--- config.mk ---
export PLATFORM = ihp-sg13g2
export DESIGN_NAME = sd_sector_arbiter
export DESIGN_NICKNAME = d
export VERILOG_FILES = /design/src/rtl/sd_sector_arbiter.sv
export SDC_FILE = /design/constraint.sdc
export NUM_CORES = 1
export LEC_CHECK = 0
export ABC_AREA = 0
export BUFFER_PORTS_ARGS = -buffer_cell sg13g2_buf_2
export CORE_MARGIN = 22
export CORE_UTILIZATION = 57
export DETAILED_ROUTE_END_ITERATION = 8
export GPL_TIMING_DRIVEN = 0
export PLACE_DENSITY = 0.95
export SYNTH_ARGS = -nofsm -noshare
export SYNTH_HDL_FRONTEND = slang
export SYNTH_SLANG_ARGS = --single-unit
--- constraint.sdc ---
create_clock -name clk -period 2.8 [get_ports clk]
set_input_delay 0.42 -clock clk [delete_from_list [all_inputs] [get_ports clk]]
set_output_delay 0.42 -clock clk [all_outputs]
set_load 0.1 [all_outputs]
--- src/rtl/sd_sector_arbiter.sv ---
// Round-robin arbiter sharing one SD SPI CMD17/CMD24 engine between NREQ requesters,
// with SDSC/SDHC address translation, timeout and bounded retry. Optional stats: SD_SECTOR_ARBITER_STATS_EN.
module sd_sector_arbiter #(
    parameter int unsigned NREQ           = 4,
    parameter int unsigned MAX_RETRY      = 3,
    parameter int unsigned TIMEOUT_CYCLES = 2000000,
    parameter int unsigned GAP_CYCLES     = 256
) (
    input  logic                 clk,
    input  logic                 rst_n,
    input  logic                 init_ok,
    input  logic                 sd_hc,
    input  logic [NREQ-1:0]      req,
    input  logic [NREQ-1:0]      req_write,
    input  logic [NREQ*32-1:0]   req_lba,
    output logic [NREQ-1:0]      gnt,
    output logic [NREQ-1:0]      done,
    output logic [NREQ-1:0]      err,
    output logic                 eng_start,
    output logic [5:0]           eng_cmd,
    output logic [31:0]          eng_arg,
    output logic                 eng_abort,
    input  logic                 eng_busy,
    input  logic                 eng_done,
    input  logic [7:0]           eng_r1,
    input  logic                 eng_data_err
`ifdef SD_SECTOR_ARBITER_STATS_EN
    ,
    output logic [15:0]          stat_ok,
    output logic [15:0]          stat_fail,
    output logic [15:0]          stat_retry
`endif
);

    localparam int unsigned PW = $clog2(NREQ);
    localparam int unsigned TW = $clog2(TIMEOUT_CYCLES + 1);
    localparam int unsigned GW = (GAP_CYCLES < 1) ? 1 : $clog2(GAP_CYCLES + 1);
    localparam int unsigned RW = (MAX_RETRY < 1) ? 1 : $clog2(MAX_RETRY + 1);
    localparam logic [5:0]  CMD_READ  = 6'd17;
    localparam logic [5:0]  CMD_WRITE = 6'd24;

    typedef enum logic [2:0] {S_IDLE, S_ISSUE, S_WAIT, S_GAP, S_FINISH} state_t;

    state_t          state_q, state_d;
    logic [PW-1:0]   ptr_q, ptr_d, win;
    logic            found;
    logic [NREQ-1:0] gnt_d, done_d, err_d;
    logic            wr_q, wr_d, wr_sel;
    logic [31:0]     lba_q, lba_d, lba_sel;
    logic [RW-1:0]   retry_q, retry_d;
    logic [TW-1:0]   tmo_q, tmo_d;
    logic [GW-1:0]   gap_q, gap_d;
    logic            start_d, abort_d, attempt_fail;
    logic [5:0]      cmd_d;
    logic [31:0]     arg_d;
    logic            addr_ovf;

    // Byte addressing cannot represent sectors at or beyond 4 GiB
    assign addr_ovf = !sd_hc && (lba_q[31:23] != 9'd0);

    // Round-robin scan from ptr, then mux the winner's command fields
    always_comb begin
        found   = 1'b0;
        win     = '0;
        wr_sel  = 1'b0;
        lba_sel = '0;
        for (int k = 0; k < NREQ; k++) begin
            if (!found && req[PW'((32'(ptr_q) + 32'(k)) % 32'(NREQ))]) begin
                found = 1'b1;
                win   = PW'((32'(ptr_q) + 32'(k)) % 32'(NREQ));
            end
        end
        for (int i = 0; i < NREQ; i++) begin
            if (win == PW'(i)) begin
                wr_sel  = req_write[i];
                lba_sel = req_lba[32*i +: 32];
            end
        end
    end

    always_comb begin
        state_d      = state_q;
        ptr_d        = ptr_q;
        gnt_d        = gnt;
        wr_d         = wr_q;
        lba_d        = lba_q;
        retry_d      = retry_q;
        tmo_d        = tmo_q;
        gap_d        = gap_q;
        done_d       = '0;
        err_d        = '0;
        start_d      = 1'b0;
        abort_d      = 1'b0;
        cmd_d        = eng_cmd;
        arg_d        = eng_arg;
        attempt_fail = 1'b0;
        unique case (state_q)
            S_IDLE: begin
                if (init_ok && !eng_busy && found) begin
                    gnt_d   = NREQ'(1) << win;
                    wr_d    = wr_sel;
                    lba_d   = lba_sel;
                    ptr_d   = (win == PW'(NREQ - 1)) ? '0 : win + PW'(1);
                    state_d = S_ISSUE;
                end
            end
            S_ISSUE: begin
                if (addr_ovf) begin
                    err_d   = gnt;
                    gnt_d   = '0;
                    state_d = S_FINISH;
                end else begin
                    start_d = 1'b1;
                    cmd_d   = wr_q ? CMD_WRITE : CMD_READ;
                    arg_d   = sd_hc ? lba_q : {lba_q[22:0], 9'd0};
                    tmo_d   = '0;
                    state_d = S_WAIT;
                end
            end
            S_WAIT: begin
                // eng_done takes priority over a coincident timeout
                if (eng_done) begin
                    if (eng_r1 == 8'd0 && !eng_data_err) begin
                        done_d  = gnt;
                        gnt_d   = '0;
                        state_d = S_FINISH;
                    end else begin
                        attempt_fail = 1'b1;
                    end
                end else if (tmo_q == TW'(TIMEOUT_CYCLES - 1)) begin
                    abort_d      = 1'b1;
                    attempt_fail = 1'b1;
                end else begin
                    tmo_d = tmo_q + TW'(1);
                end
                if (attempt_fail) begin
                    if (retry_q < RW'(MAX_RETRY)) begin
                        retry_d = retry_q + RW'(1);
                        gap_d   = '0;
                        state_d = S_GAP;
                    end else begin
                        err_d   = gnt;
                        gnt_d   = '0;
                        state_d = S_FINISH;
                    end
                end
            end
            S_GAP: begin
                if (gap_q >= GW'(GAP_CYCLES - 1) && !eng_busy) begin
                    state_d = S_ISSUE;
                end else if (gap_q != '1) begin
                    gap_d = gap_q + GW'(1);
                end
            end
            S_FINISH: begin
                retry_d = '0;
                state_d = S_IDLE;
            end
            default: state_d = S_IDLE;
        endcase
    end

    always_ff @(posedge clk or negedge rst_n) begin
        if (!rst_n) begin
            state_q   <= S_IDLE;
            ptr_q     <= '0;
            gnt       <= '0;
            done      <= '0;
            err       <= '0;
            wr_q      <= 1'b0;
            lba_q     <= '0;
            retry_q   <= '0;
            tmo_q     <= '0;
            gap_q     <= '0;
            eng_start <= 1'b0;
            eng_abort <= 1'b0;
            eng_cmd   <= '0;
            eng_arg   <= '0;
        end else begin
            state_q   <= state_d;
            ptr_q     <= ptr_d;
            gnt       <= gnt_d;
            done      <= done_d;
            err       <= err_d;
            wr_q      <= wr_d;
            lba_q     <= lba_d;
            retry_q   <= retry_d;
            tmo_q     <= tmo_d;
            gap_q     <= gap_d;
            eng_start <= start_d;
            eng_abort <= abort_d;
            eng_cmd   <= cmd_d;
            eng_arg   <= arg_d;
        end
    end

`ifdef SD_SECTOR_ARBITER_STATS_EN
    logic enter_gap;
    assign enter_gap = (state_q == S_WAIT) && (state_d == S_GAP);

    // Saturating event counters
    always_ff @(posedge clk or negedge rst_n) begin
        if (!rst_n) begin
            stat_ok    <= '0;
            stat_fail  <= '0;
            stat_retry <= '0;
        end else begin
            if (|done_d && stat_ok != 16'hFFFF)       stat_ok    <= stat_ok + 16'd1;
            if (|err_d && stat_fail != 16'hFFFF)      stat_fail  <= stat_fail + 16'd1;
            if (enter_gap && stat_retry != 16'hFFFF)  stat_retry <= stat_retry + 16'd1;
        end
    end
`endif

endmodule

; ---- After elaboration in Yosys (flattened, before gate mapping)
; Index checks and enable logic that the tools add are counted.
[classes]
n_bitwise = 1
n_addsub = 7
n_shift = 1
reduce_logical = 29
mux = 69
magnitude_cmp = 6
div_mod_pow = 0
mul = 0
eq_ne = 21
[op_table]
columns = op, n
row1 = $mux 32, 5
row2 = $mux 21, 3
row3 = $mux 4, 13
row4 = $pmux 21 s2, 1
row5 = $mux 9, 4
row6 = $add 21x1->21 const B, 1
row7 = $eq 21x21->1 const B, 1
row8 = $mux 3, 7
row9 = $mux 1, 20
row10 = $ne 2x2->1 const B, 10
row11 = $pmux 9 s2, 1
row12 = $mux 2, 7
row13 = $lt 2x3->1 const B, 4
row14 = $pmux 3 s4, 1
row15 = $pmux 4 s3, 1
row16 = $add 9x1->9 const B, 1
row17 = $ge 9x8->1 const B, 1
row18 = $ne 9x9->1 const B, 1
row19 = $reduce_bool 9->1, 1
row20 = $bmux 1 s2, 4
row21 = $logic_and 1x1->1, 8
row22 = $logic_not 8->1, 1
row23 = $pmux 4 s2, 1
row24 = $reduce_and 4->1, 2
row25 = other kinds (20), 35
[totals]
mem_count = 0
rom_bits = 0
latchBits = 0
mem_bits_rw = 0
regBits = 122

; ---- Depth between registers and ports, before layout
; Gate-level depths: netlist of run 1.
[depth]
depth_word = 17
ltp_mapped = 10

; ---- Worst setup path after synthesis of run 1
; Ideal clock, no wire load.
[synth_timing]
path_type = input to register
startpoint = input req[0]
endpoint = register lba_q[15]
t_arrival_ns = 1.294
required_ns = 2.678
cell_stages = 6
path_slack_ns = 1.384
cell_sequence = mux2_1 > a221oi_1 > buf_2 > buf_4 > mux4_1 > mux2_1
[synth_via]
elab_chain_cells = 17
[synth_lines]
columns = item, line
row1 = from (decl), 13  ; input logic [NREQ-1:0] req,
row2 = $bmux 1 s2, 68  ; if (!found && req[PW'((32'(ptr_q) + 32'(k)) % 32'(NREQ))]) begin
row3 = $mux 1 (not written as such), 68
row4 = $mux 1, 68
row5 = $logic_not 1->1, 68
row6 = $logic_and 1x1->1, 68
row7 = $mux 1, 68
row8 = $logic_not 1->1, 68
row9 = $logic_and 1x1->1, 68
row10 = $mux 1, 68
row11 = $logic_not 1->1, 68
row12 = $logic_and 1x1->1, 68
row13 = $mux 2, 68
row14 = $logic_not 2->1, 74  ; if (win == PW'(i)) begin
row15 = $mux 32 (4 in a row), 74
row16 = to (signal assigned), 186  ; lba_q <= lba_d;
row17 = to (decl), 49  ; logic [31:0] lba_q, lba_d, lba_sel;
; Parallel ways exist; a longest one is shown, timed or not. The select of a mux whose other input is x is not followed.
; A chain may end at the register's enable or synchronous reset.

; ---- Final worst setup path of run 1
[layout_timing]
startpoint = register ptr_q[1]
endpoint = register lba_q[19]
[layout_via]
elab_chain_cells = 17
[layout_lines]
columns = item, line
row1 = from (decl), 45  ; logic [PW-1:0] ptr_q, ptr_d, win;
row2 = from (signal assigned), 181  ; ptr_q <= ptr_d;
row3 = branches (longest 17 deep; another with $add 2x1->2), n/a
; Several ways; the timed one is not identified. The select of a mux whose other input is x is not followed.

==> results of run 1 <==
## per-layer routing
metal | wire length [um] | vias to the layer above | track usage
Metal4 | 5430 | 14 | 0.0406
Metal2 | 17000 | 3212 | 0.354
Metal3 | 14500 | 646 | 0.197
Metal1 | - | 2846 | -
Metal5 | 61 | - | 0
## cell families (layout without fill, tap and decap cells)
logic type	count (synthesis)	count (layout)	share of synthesized area
xor gates and xnor gates	7	7	0.00875
AOI/OAI and AO/OA	116	116	0.0959
buffers and inverters	79	386	0.0636
muxes	77	77	0.177
DFF	119	119	0.502
and+or+nand+nor	192	192	0.152
other	1	3	0.000625
## how the worst max path moves through the flow
stage / end / cells past startpoint
after CTS: lba_q[19] / 10
after global placement: ptr_q[0] / 1
after floorplan: lba_q[15] / 6
after detailed placement: lba_q[19] / 10
after global routing: lba_q[19] / 10
final: lba_q[19] / 10
## per-stage QoR
step | setup WS, ns | total power [uW] | std cells
global placement | 0.729 | 5800 | 791
global route | 0.748 | 8810 | 900
finish | 0.798 | 8580 | 900
floorplan | 1.38 | 5250 | 593
detailed placement | 0.645 | 5990 | 842
CTS | 0.828 | 8520 | 900
## flip-flops by register name, summed over array words and instances (netlist names), 2 cells and up
name,count
done,4
eng_arg,32
eng_cmd,3
err,4
gap_q,9
gnt,4
lba_q,32
ptr_q,2
retry_q,2
state_q,3
tmo_q,21
## power groups by stage
stage          combinational (uW)  sequential (uW)  clock [uW]
4_1_cts                      2730             3390        2400
3_3_place_gp                 2440             3350           0
5_1_grt                      2880             3440        2480
3_5_place_dp                 2620             3370           0
6_report                     2760             3410        2410
2_1_floorplan                1210             4040           0
## final cells by class
| class | instances | share of cell area |
|---|---|---|
| plain buffers | 46 | 0.0363 |
| clock buffers | 49 | 0.0980 |
| clock inverters | 9 | 0.00319 |
| inverters | 33 | 0.0118 |
| multi-input cells | 392 | 0.328 |
| flip-flops and latches | 119 | 0.380 |
| tie cells | 3 | 0.00142 |
| repair buffers | 249 | 0.141 |
## synthesized netlist by cell type (all sizes together) (9+ instances only)
| library cell | instances |
|---|---|
| a22oi | 12 |
| inv | 33 |
| nand2 | 44 |
| nor3 | 12 |
| nand3 | 16 |
| mux4 | 33 |
| and2 | 37 |
| mux2 | 44 |
| nor2 | 34 |
| dfrbpq | 119 |
| buf | 46 |
| a21oi | 49 |
| o21ai | 49 |
| nand4 | 9 |
## worst register-to-register path, stage by stage, from the launching register on
cell	delay, ns
dfrbpq_1	0.17
buf_2	0.10
a21oi_1	0.08
o21ai_1	0.07
a21oi_1	0.13
buf_4	0.16
buf_1	0.36
buf_2	0.21
buf_1	0.25
mux4_1	0.21
mux2_1	0.14
==> impl_metrics.json, run 1 <==
{
  "vdd_drop_max_v": 0.00947,
  "cpMaxStageDelayCell": "buf_1",
  "rsz0062_at_grt": "no",
  "synth_top_area_cell": "dfrbpq_1",
  "cts_buffers": 49,
  "reg2reg_slack_ns": 0.80,
  "crit_start": "ptr_q[1]",
  "cp_data_arrival_time_ns": 2.24,
  "dieArea_sq_um": 34900,
  "routabilityCongestion": 0.638,
  "worstPathBufferInverterCount": 5,
  "p_leak_uw": 0.452,
  "placed_cell_area_sq_um": 13800,
  "io_pins": 203,
  "cts_hold_buf": 0,
  "r2r.worst_path.cells": 10,
  "worstHoldEndpoint": "eng_cmd[4]",
  "whs_path_depth": 1,
  "reg2reg_from": "ptr_q[1]",
  "drv_fanout": 1,
  "io_buffers": 198,
  "min_from": "eng_cmd[4]",
  "multiInputGateArea_sq_um": 5040,
  "hold_viol": 0,
  "r2r_end": "lba_q[19]",
  "postLayoutCoreUtil": 0.770,
  "synth_area_sq_um": 11600,
  "synth_area_leaders": "dfrbpq_1 50%, mux4_1 11%, mux2_1 6.9%, o21ai_1 3.8%, a21oi_1 3.6%",
  "num_rows": 37,
  "min_period_over_period": 0.715,
  "pwr-share-comb": 0.322,
  "p_sw_uw": 2790,
  "cts_tree": "done",
  "drive_gt1_frac": 0.317,
  "fmax_mhz": 500,
  "start_util": 0.583,
  "setup_tns_ns": 0,
  "worst_slew_pin_slew_ns": 0.422,
  "insertion_delay_ns": 0.37,
  "seqCellArea_sq_um": 5830,
  "finalNetCount": 1044,
  "die_w_um": 187,
  "die_y_um": 187,
  "skew_ns": 0.00840,
  "p_int_uw": 5800,
  "cpLargestDelayFamily": "buffers and inverters",
  "remaining_drc_errors": 0,
  "setup_viol": 0,
  "ys_types": 38,
  "area_growth_syn_to_layout_pct": 32.1,
  "start_kind": "flop",
  "clkSinkCount": 119,
  "hp-class": "reg2reg",
  "yosys_most_used_dff": "dfrbpq_1",
  "max_stage_delay_ns": 0.36,
  "antennaDiodeCount": 0,
  "coreArea_sq_um": 19900,
  "postSynthCellCount": 591,
  "synth_top_area_share": 0.502,
  "whs_ns": 0.284,
  "grt.overflow.total": 0,
  "ys_seq_area_frac": 0.502,
  "cellPowerDensity_nw_per_um2": 559,
  "clock_power_share": 0.280,
  "antenna_found_initial": 0,
  "clock-root-buffer": "buf_8",
  "clockBufferDepth": 3,
  "synth_seq_cells": 119,
  "clk_pin_slew_ns": 0.02,
  "synth_warnings": 1,
  "routedWlPerCell_um": 41.1,
  "end_kind": "flop",
  "status": "finished with violations",
  "final_area_sq_um": 15300,
  "first_pass_iters": 5,
  "path_max_fanout": 8,
  "ant_nets": 0,
  "final_common_cell": "buf_2",
  "grt_pass1_vias": 6553,
  "final_cell_mix": "209 x buf_2, 119 x dfrbpq_1, 71 x buf_1, 49 x o21ai_1, 46 x a21oi_1",
  "avgViaCountPerCell": 7.46,
  "cts_resized": 0,
  "violations": "fanout limit",
  "grt_pass1_wl_mm": 53.0,
  "initialDrtViolationCount": 622,
  "grt_max_degree": 17,
  "worst_ep_required_time_ns": 3.04,
  "nWellTaps": 0,
  "cp_cell_sequence": "buf_2, a21oi_1, o21ai_1, a21oi_1, buf_4, buf_1, buf_2, buf_1, mux4_1, mux2_1",
  "track_usage": 0.142,
  "seqPwrFrac": 0.397,
  "p_sw_frac": 0.325,
  "slew_viol_final": 0,
  "slew-limit-headroom": 0.832,
  "drv_cap": 0,
  "postCtsSetupBuffers": 0,
  "htreeDepth": 5,
  "vias": 6718,
  "fillers": 652,
  "dp_hpwl_mm": 24.7,
  "fin_crit_ns": 2.00,
  "criticalPathCategory": "reg2reg",
  "totalWireLength_mm": 36.9,
  "avgSynthCellArea_sq_um": 19.7
}
Note: power is estimated with default switching activity, not from simulation.
==> run 2, diff against run 1 <==
--- a/config.mk
+++ b/config.mk
@@ -8,10 +8,10 @@
 export ABC_AREA = 0
 export BUFFER_PORTS_ARGS = -buffer_cell sg13g2_buf_2
 export CORE_MARGIN = 22
-export CORE_UTILIZATION = 57
+export CORE_UTILIZATION = 48
 export DETAILED_ROUTE_END_ITERATION = 8
 export GPL_TIMING_DRIVEN = 0
-export PLACE_DENSITY = 0.95
+export PLACE_DENSITY = 0.9
 export SYNTH_ARGS = -nofsm -noshare
 export SYNTH_HDL_FRONTEND = slang
 export SYNTH_SLANG_ARGS = --single-unit
==> constraint.sdc (replaced) <==
create_clock -name clk -period 1.6 [get_ports clk]
set_input_delay 0.24 -clock clk [delete_from_list [all_inputs] [get_ports clk]]
set_output_delay 0.24 -clock clk [all_outputs]
set_load 0.1 [all_outputs]
==> impl_metrics.json, run 2 (synthesized netlist as in run 1, its figures left out) <==
{
  "status": "finished with violations",
  "violations": "fanout limit",
  "wl_metal2_mm": 16.6,
  "routedWlPerCell_um": 37.8,
  "timing.final.ws_setup_ns": 0.0604,
  "fin_total_pwr_uw": 15200,
  "fillers": 908,
  "vias": 6263,
  "start_kind": "flop",
  "num_rows": 40,
  "fmax_mhz": 650,
  "remaining_drc_errors": 0,
  "post-place-ws_ns": -0.366,
  "final_cell_mix": "218 x buf_2, 113 x dfrbpq_1, 71 x buf_1, 49 x buf_8, 49 x o21ai_1",
  "seqCellArea_sq_um": 5840,
  "end_kind": "flop",
  "rsz0062_at_grt": "yes",
  "antenna_found_initial": 0,
  "clk_pin_slew_ns": 0.02,
  "htreeDepth": 5,
  "drv_cap": 0,
  "worst_ep_required_time_ns": 1.85,
  "avgViaCountPerCell": 6.79,
  "clock-root-buffer": "buf_8",
  "criticalPathCategory": "reg2reg",
  "reg2reg_from": "lba_q[27]",
  "wl_metal4_mm": 4.01,
  "vdd_drop_max_v": 0.0301,
  "hp-class": "in2reg",
  "p_leak_uw": 0.649,
  "die_w_um": 200,
  "grt.overflow.total": 0,
  "cts_tree": "done",
  "drive_gt1_frac": 0.341,
  "area_growth_syn_to_layout_pct": 36.1,
  "drv_fanout": 1,
  "cts_buffers": 49,
  "whs_ns": 0.104,
  "cp_cell_sequence": "nor4_2, nand3_1, buf_1, a21o_1, buf_8, buf_16, inv_8, a21oi_2, buf_8, buf_16, nor3_2, mux2_1",
  "worstPathBufferInverterCount": 6,
  "clockBufferDepth": 3,
  "final_cells": 923,
  "grt_pass1_vias": 6200,
  "min_from": "eng_busy",
  "max_stage_delay_ns": 0.19,
  "clkSinkCount": 119,
  "path_max_fanout": 7,
  "finalNetCount": 1067,
  "min_period_over_period": 0.962,
  "initialDrtViolationCount": 505,
  "start_util": 0.496,
  "skew_ns": 0.0117,
  "cpLargestDelayFamily": "buffers and inverters",
  "cpMaxStageDelayCell": "dfrbpq_2",
  "io_buffers": 198,
  "metal3WireLength_mm": 14.3,
  "dieArea_sq_um": 39800,
  "io_pins": 203,
  "hold_viol": 0,
  "insertion_delay_ns": 0.37,
  "crit_start": "lba_q[27]",
  "cellPowerDensity_nw_per_um2": 959,
  "ant_nets": 0,
  "final_common_cell": "buf_2",
  "first_pass_iters": 5,
  "postLayoutCoreUtil": 0.674,
  "dp.cells": 842,
  "track_usage": 0.113,
  "reg_top3": "eng_arg (32), lba_q (32), tmo_q (21)",
  "multiInputGateArea_sq_um": 5050,
  "coreArea_sq_um": 23400,
  "setup_viol": 0,
  "grt_max_degree": 17,
  "cp_data_arrival_time_ns": 1.79,
  "nWellTaps": 0,
  "fin_crit_ns": 1.54,
  "slew_viol_final": 0,
  "slew-limit-headroom": 0.891,
  "grt_pass1_wl_mm": 48.9,
  "antennaDiodeCount": 0,
  "totalWireLength_mm": 34.9,
  "die_y_um": 200,
  "dp_hpwl_mm": 24.1,
  "routabilityCongestion": 0.645,
  "worst_slew_pin_slew_ns": 0.274
}
-- run 2: where the power goes --
group	total [uW]	switching (uW)	internal [uW]
Sequential	5960	547	5410
Combinational	4980	3020	1970
Clock	4230	1250	2980
Total	15200	4820	10400
-- run 2: final cells by class --
class / count / share of cell area
Multi-Input combinational cell: 392 / 0.319
Clock inverter: 9 / 0.00310
Inverter: 33 / 0.0122
Timing Repair Buffer: 272 / 0.162
Tie cell: 3 / 0.00138
Clock buffer: 49 / 0.0951
Buffer: 46 / 0.0371
Sequential cell: 119 / 0.369
-- run 2: final timing paths --
path                            slack (ns)  depth (start not counted)          to
max in group asynchronous             0.54                          6    lba_q[1]
worst min register to register        0.29                          1   tmo_q[10]
min in group asynchronous             0.38                          3  state_q[2]
worst max register to register        0.06                         12   tmo_q[17]
worst max-delay path                  0.06                         12   tmo_q[17]
worst min-delay path                  0.10                          3    gap_q[8]
-- run 2: metal layers --
layer / up-vias / part of all wire / GRT usage
Metal4: 4 / 0.11 / 0.0285
Metal3: 436 / 0.41 / 0.166
Metal5: - / 0.00032 / 0
Metal2: 2927 / 0.48 / 0.273
Metal1: 2896 / - / -
-- run 2: metrics by stage --
stage	TNS (ns)	instance area, sq um
global route	-0.0466	15800
CTS	-0.113	15500
detailed placement	-10.66	13800
floorplan	0	11600
finish	0	15800
global placement	-31.99	13400
-- run 2: repair_timing --
| item | in CTS | in global routing |
|---|---|---|
| hold buffers | 0 | 0 |
| gates cloned | 0 | 0 |
| setup endpoints to repair | 62 | 62 |
| pin swaps | 2 | 11 |
| resized for setup | 20 | 36 |
| setup buffers | 13 | 16 |
-- run 2: worst reg2reg max path, delay by kind of cell (launching register included) --
family                 cells  stage delay [ns]
buffers and inverters      6             0.49
and+or+nand+nor            3             0.37
DFF                        1             0.19
AOI/OAI and AO/OA          2             0.18
muxes                      1             0.18
==> run 3, diff against run 2 <==
--- a/config.mk
+++ b/config.mk
@@ -6,12 +6,13 @@
 export NUM_CORES = 1
 export LEC_CHECK = 0
 export ABC_AREA = 0
-export BUFFER_PORTS_ARGS = -buffer_cell sg13g2_buf_2
+export BUFFER_PORTS_ARGS = -buffer_cell sg13g2_buf_4
 export CORE_MARGIN = 22
 export CORE_UTILIZATION = 48
 export DETAILED_ROUTE_END_ITERATION = 8
 export GPL_TIMING_DRIVEN = 0
 export PLACE_DENSITY = 0.9
+export SETUP_SLACK_MARGIN = 0.3
 export SYNTH_ARGS = -nofsm -noshare
 export SYNTH_HDL_FRONTEND = slang
 export SYNTH_SLANG_ARGS = --single-unit
==> impl_metrics.json, run 3 (synthesized netlist as in run 1, its figures left out) <==
{
  "whs_ns": 0.107,
  "fin_crit_ns": 1.73,
  "drv_cap": 0,
  "num_rows": 40,
  "worstHoldEndpoint": "gap_q[8]",
  "io_pins": 203,
  "min_period_over_period": 1.08,
  "grt.overflow.total": 0,
  "p_leak_uw": 0.570,
  "die_w_um": 200,
  "antennaDiodeCount": 0,
  "final_area_sq_um": 18400,
  "rsz0062_at_grt": "yes",
  "cts_buffers": 49,
  "worst_ep_required_time_ns": 1.79,
  "insertion_delay_ns": 0.38,
  "end_kind": "flop",
  "cp_data_arrival_time_ns": 1.92,
  "vias": 7332,
  "antenna_found_initial": 0,
  "vdd_drop_max_v": 0.0197,
  "criticalPathCategory": "reg2reg",
  "fin_total_pwr_uw": 17000,
  "grt_max_degree": 17,
  "cellPowerDensity_nw_per_um2": 924,
  "clkSinkCount": 119,
  "slew-limit-headroom": 0.872,
  "cts_hold_buf": 0,
  "finalNetCount": 1103,
  "io_buffers": 198,
  "hp-class": "in2reg",
  "skew_ns": 0.0132,
  "grt_pass1_wl_mm": 56.7,
  "reg2reg_from": "lba_q[30]",
  "ant_nets": 0,
  "dieArea_sq_um": 39800,
  "area_growth_syn_to_layout_pct": 58.5,
  "routedWlPerCell_um": 48.3,
  "track_usage": 0.132,
  "hold_viol": 0,
  "worst_slew_pin_slew_ns": 0.322,
  "r2r.worst_path.cells": 11,
  "nWellTaps": 0,
  "coreArea_sq_um": 23400,
  "final_common_cell": "buf_4",
  "postLayoutCoreUtil": 0.785,
  "first_pass_iters": 4,
  "whs_path_depth": 3,
  "reg2reg_slack_ns": -0.13,
  "clockBufferDepth": 3,
  "cts_tree": "done",
  "status": "finished with violations",
  "dp_hpwl_mm": 24.7,
  "die_y_um": 200,
  "drv_fanout": 1,
  "fmax_mhz": 579,
  "htreeDepth": 5,
  "drive_gt1_frac": 0.399,
  "reg_top3": "eng_arg (32), lba_q (32), tmo_q (21)",
  "avgViaCountPerCell": 7.65,
  "final_cell_mix": "208 x buf_4, 110 x dfrbpq_1, 70 x buf_1, 63 x buf_8, 49 x o21ai_1",
  "start_util": 0.496,
  "post-place-ws_ns": -0.342,
  "placed_cell_area_sq_um": 14900,
  "start_kind": "flop",
  "initialDrtViolationCount": 807,
  "slew_viol_final": 0,
  "remaining_drc_errors": 0,
  "violations": "fanout limit, setup timing",
  "timing.final.ws_setup_ns": -0.127,
  "totalWireLength_mm": 46.3,
  "grt_pass1_vias": 6632,
  "setup_viol": 8,
  "clk_pin_slew_ns": 0.03,
  "clock-root-buffer": "buf_8",
  "r2r_end": "eng_arg[27]",
  "min_from": "eng_busy",
  "routabilityCongestion": 0.634,
  "path_max_fanout": 8
}
==> run 3: where the power goes <==
| group | total (uW) | internal (uW) | switching [uW] |
|---|---|---|---|
| Combinational | 6570 | 2980 | 3590 |
| Sequential | 6080 | 5410 | 669 |
| Clock | 4360 | 2980 | 1380 |
==> run 3: cell type report <==
cell class,instances,area (sq um)
clock inverter,9,49.0
tie,3,21.8
timing repair buffer,308,4760
multi-input combinational,392,5200
clock buffer,49,1500
inverter,33,192
fill,660,5030
sequential,119,5850
buffer,46,840
==> run 3: worst max-delay path by stage <==
stage,start,to,cells past startpoint
after floorplan,ptr_q[1],lba_q[15],7
after global placement,ptr_q[1],lba_q[16],7
after detailed placement,req[0],lba_q[15],10
after CTS,lba_q[29],tmo_q[17],11
after global routing,lba_q[30],eng_arg[27],11
final,lba_q[30],eng_arg[27],11
==> run 3: worst max-delay path: stages, from the launching register on <==
cell	delay [ns]
dfrbpq_2	0.19
nor4_2	0.18
nand3_1	0.23
a21o_1	0.18
buf_8	0.09
buf_16	0.08
buf_16	0.08
buf_16	0.07
buf_16	0.08
buf_16	0.07
buf_16	0.08
o21ai_1	0.21
==> run 3: layer usage <==
layer | GRT usage | share of wire | wire length, um | vias up
Metal2 | 0.335 | 0.47 | 21600 | 3636
Metal3 | 0.187 | 0.40 | 18300 | 688
Metal1 | - | - | - | 2980
Metal5 | 0 | 0.0026 | 120 | -
Metal4 | 0.0251 | 0.14 | 6270 | 28
==> run 3: per-stage QoR <==
| stage | instances | TNS (ns) |
|---|---|---|
| 2_1_floorplan | 593 | 0 |
| 3_5_place_dp | 842 | -10.83 |
| 3_3_place_gp | 791 | 0 |
| 4_1_cts | 928 | 0 |
| 6_report | 959 | -0.307 |
| 5_1_grt | 959 | -0.380 |
==> run 3: timing repair <==
action,CTS,global route
gates resized for setup,111,72
pin swaps,32,44
gates cloned,0,0
endpoints found under the setup margin,107,112
setup buffers,28,31
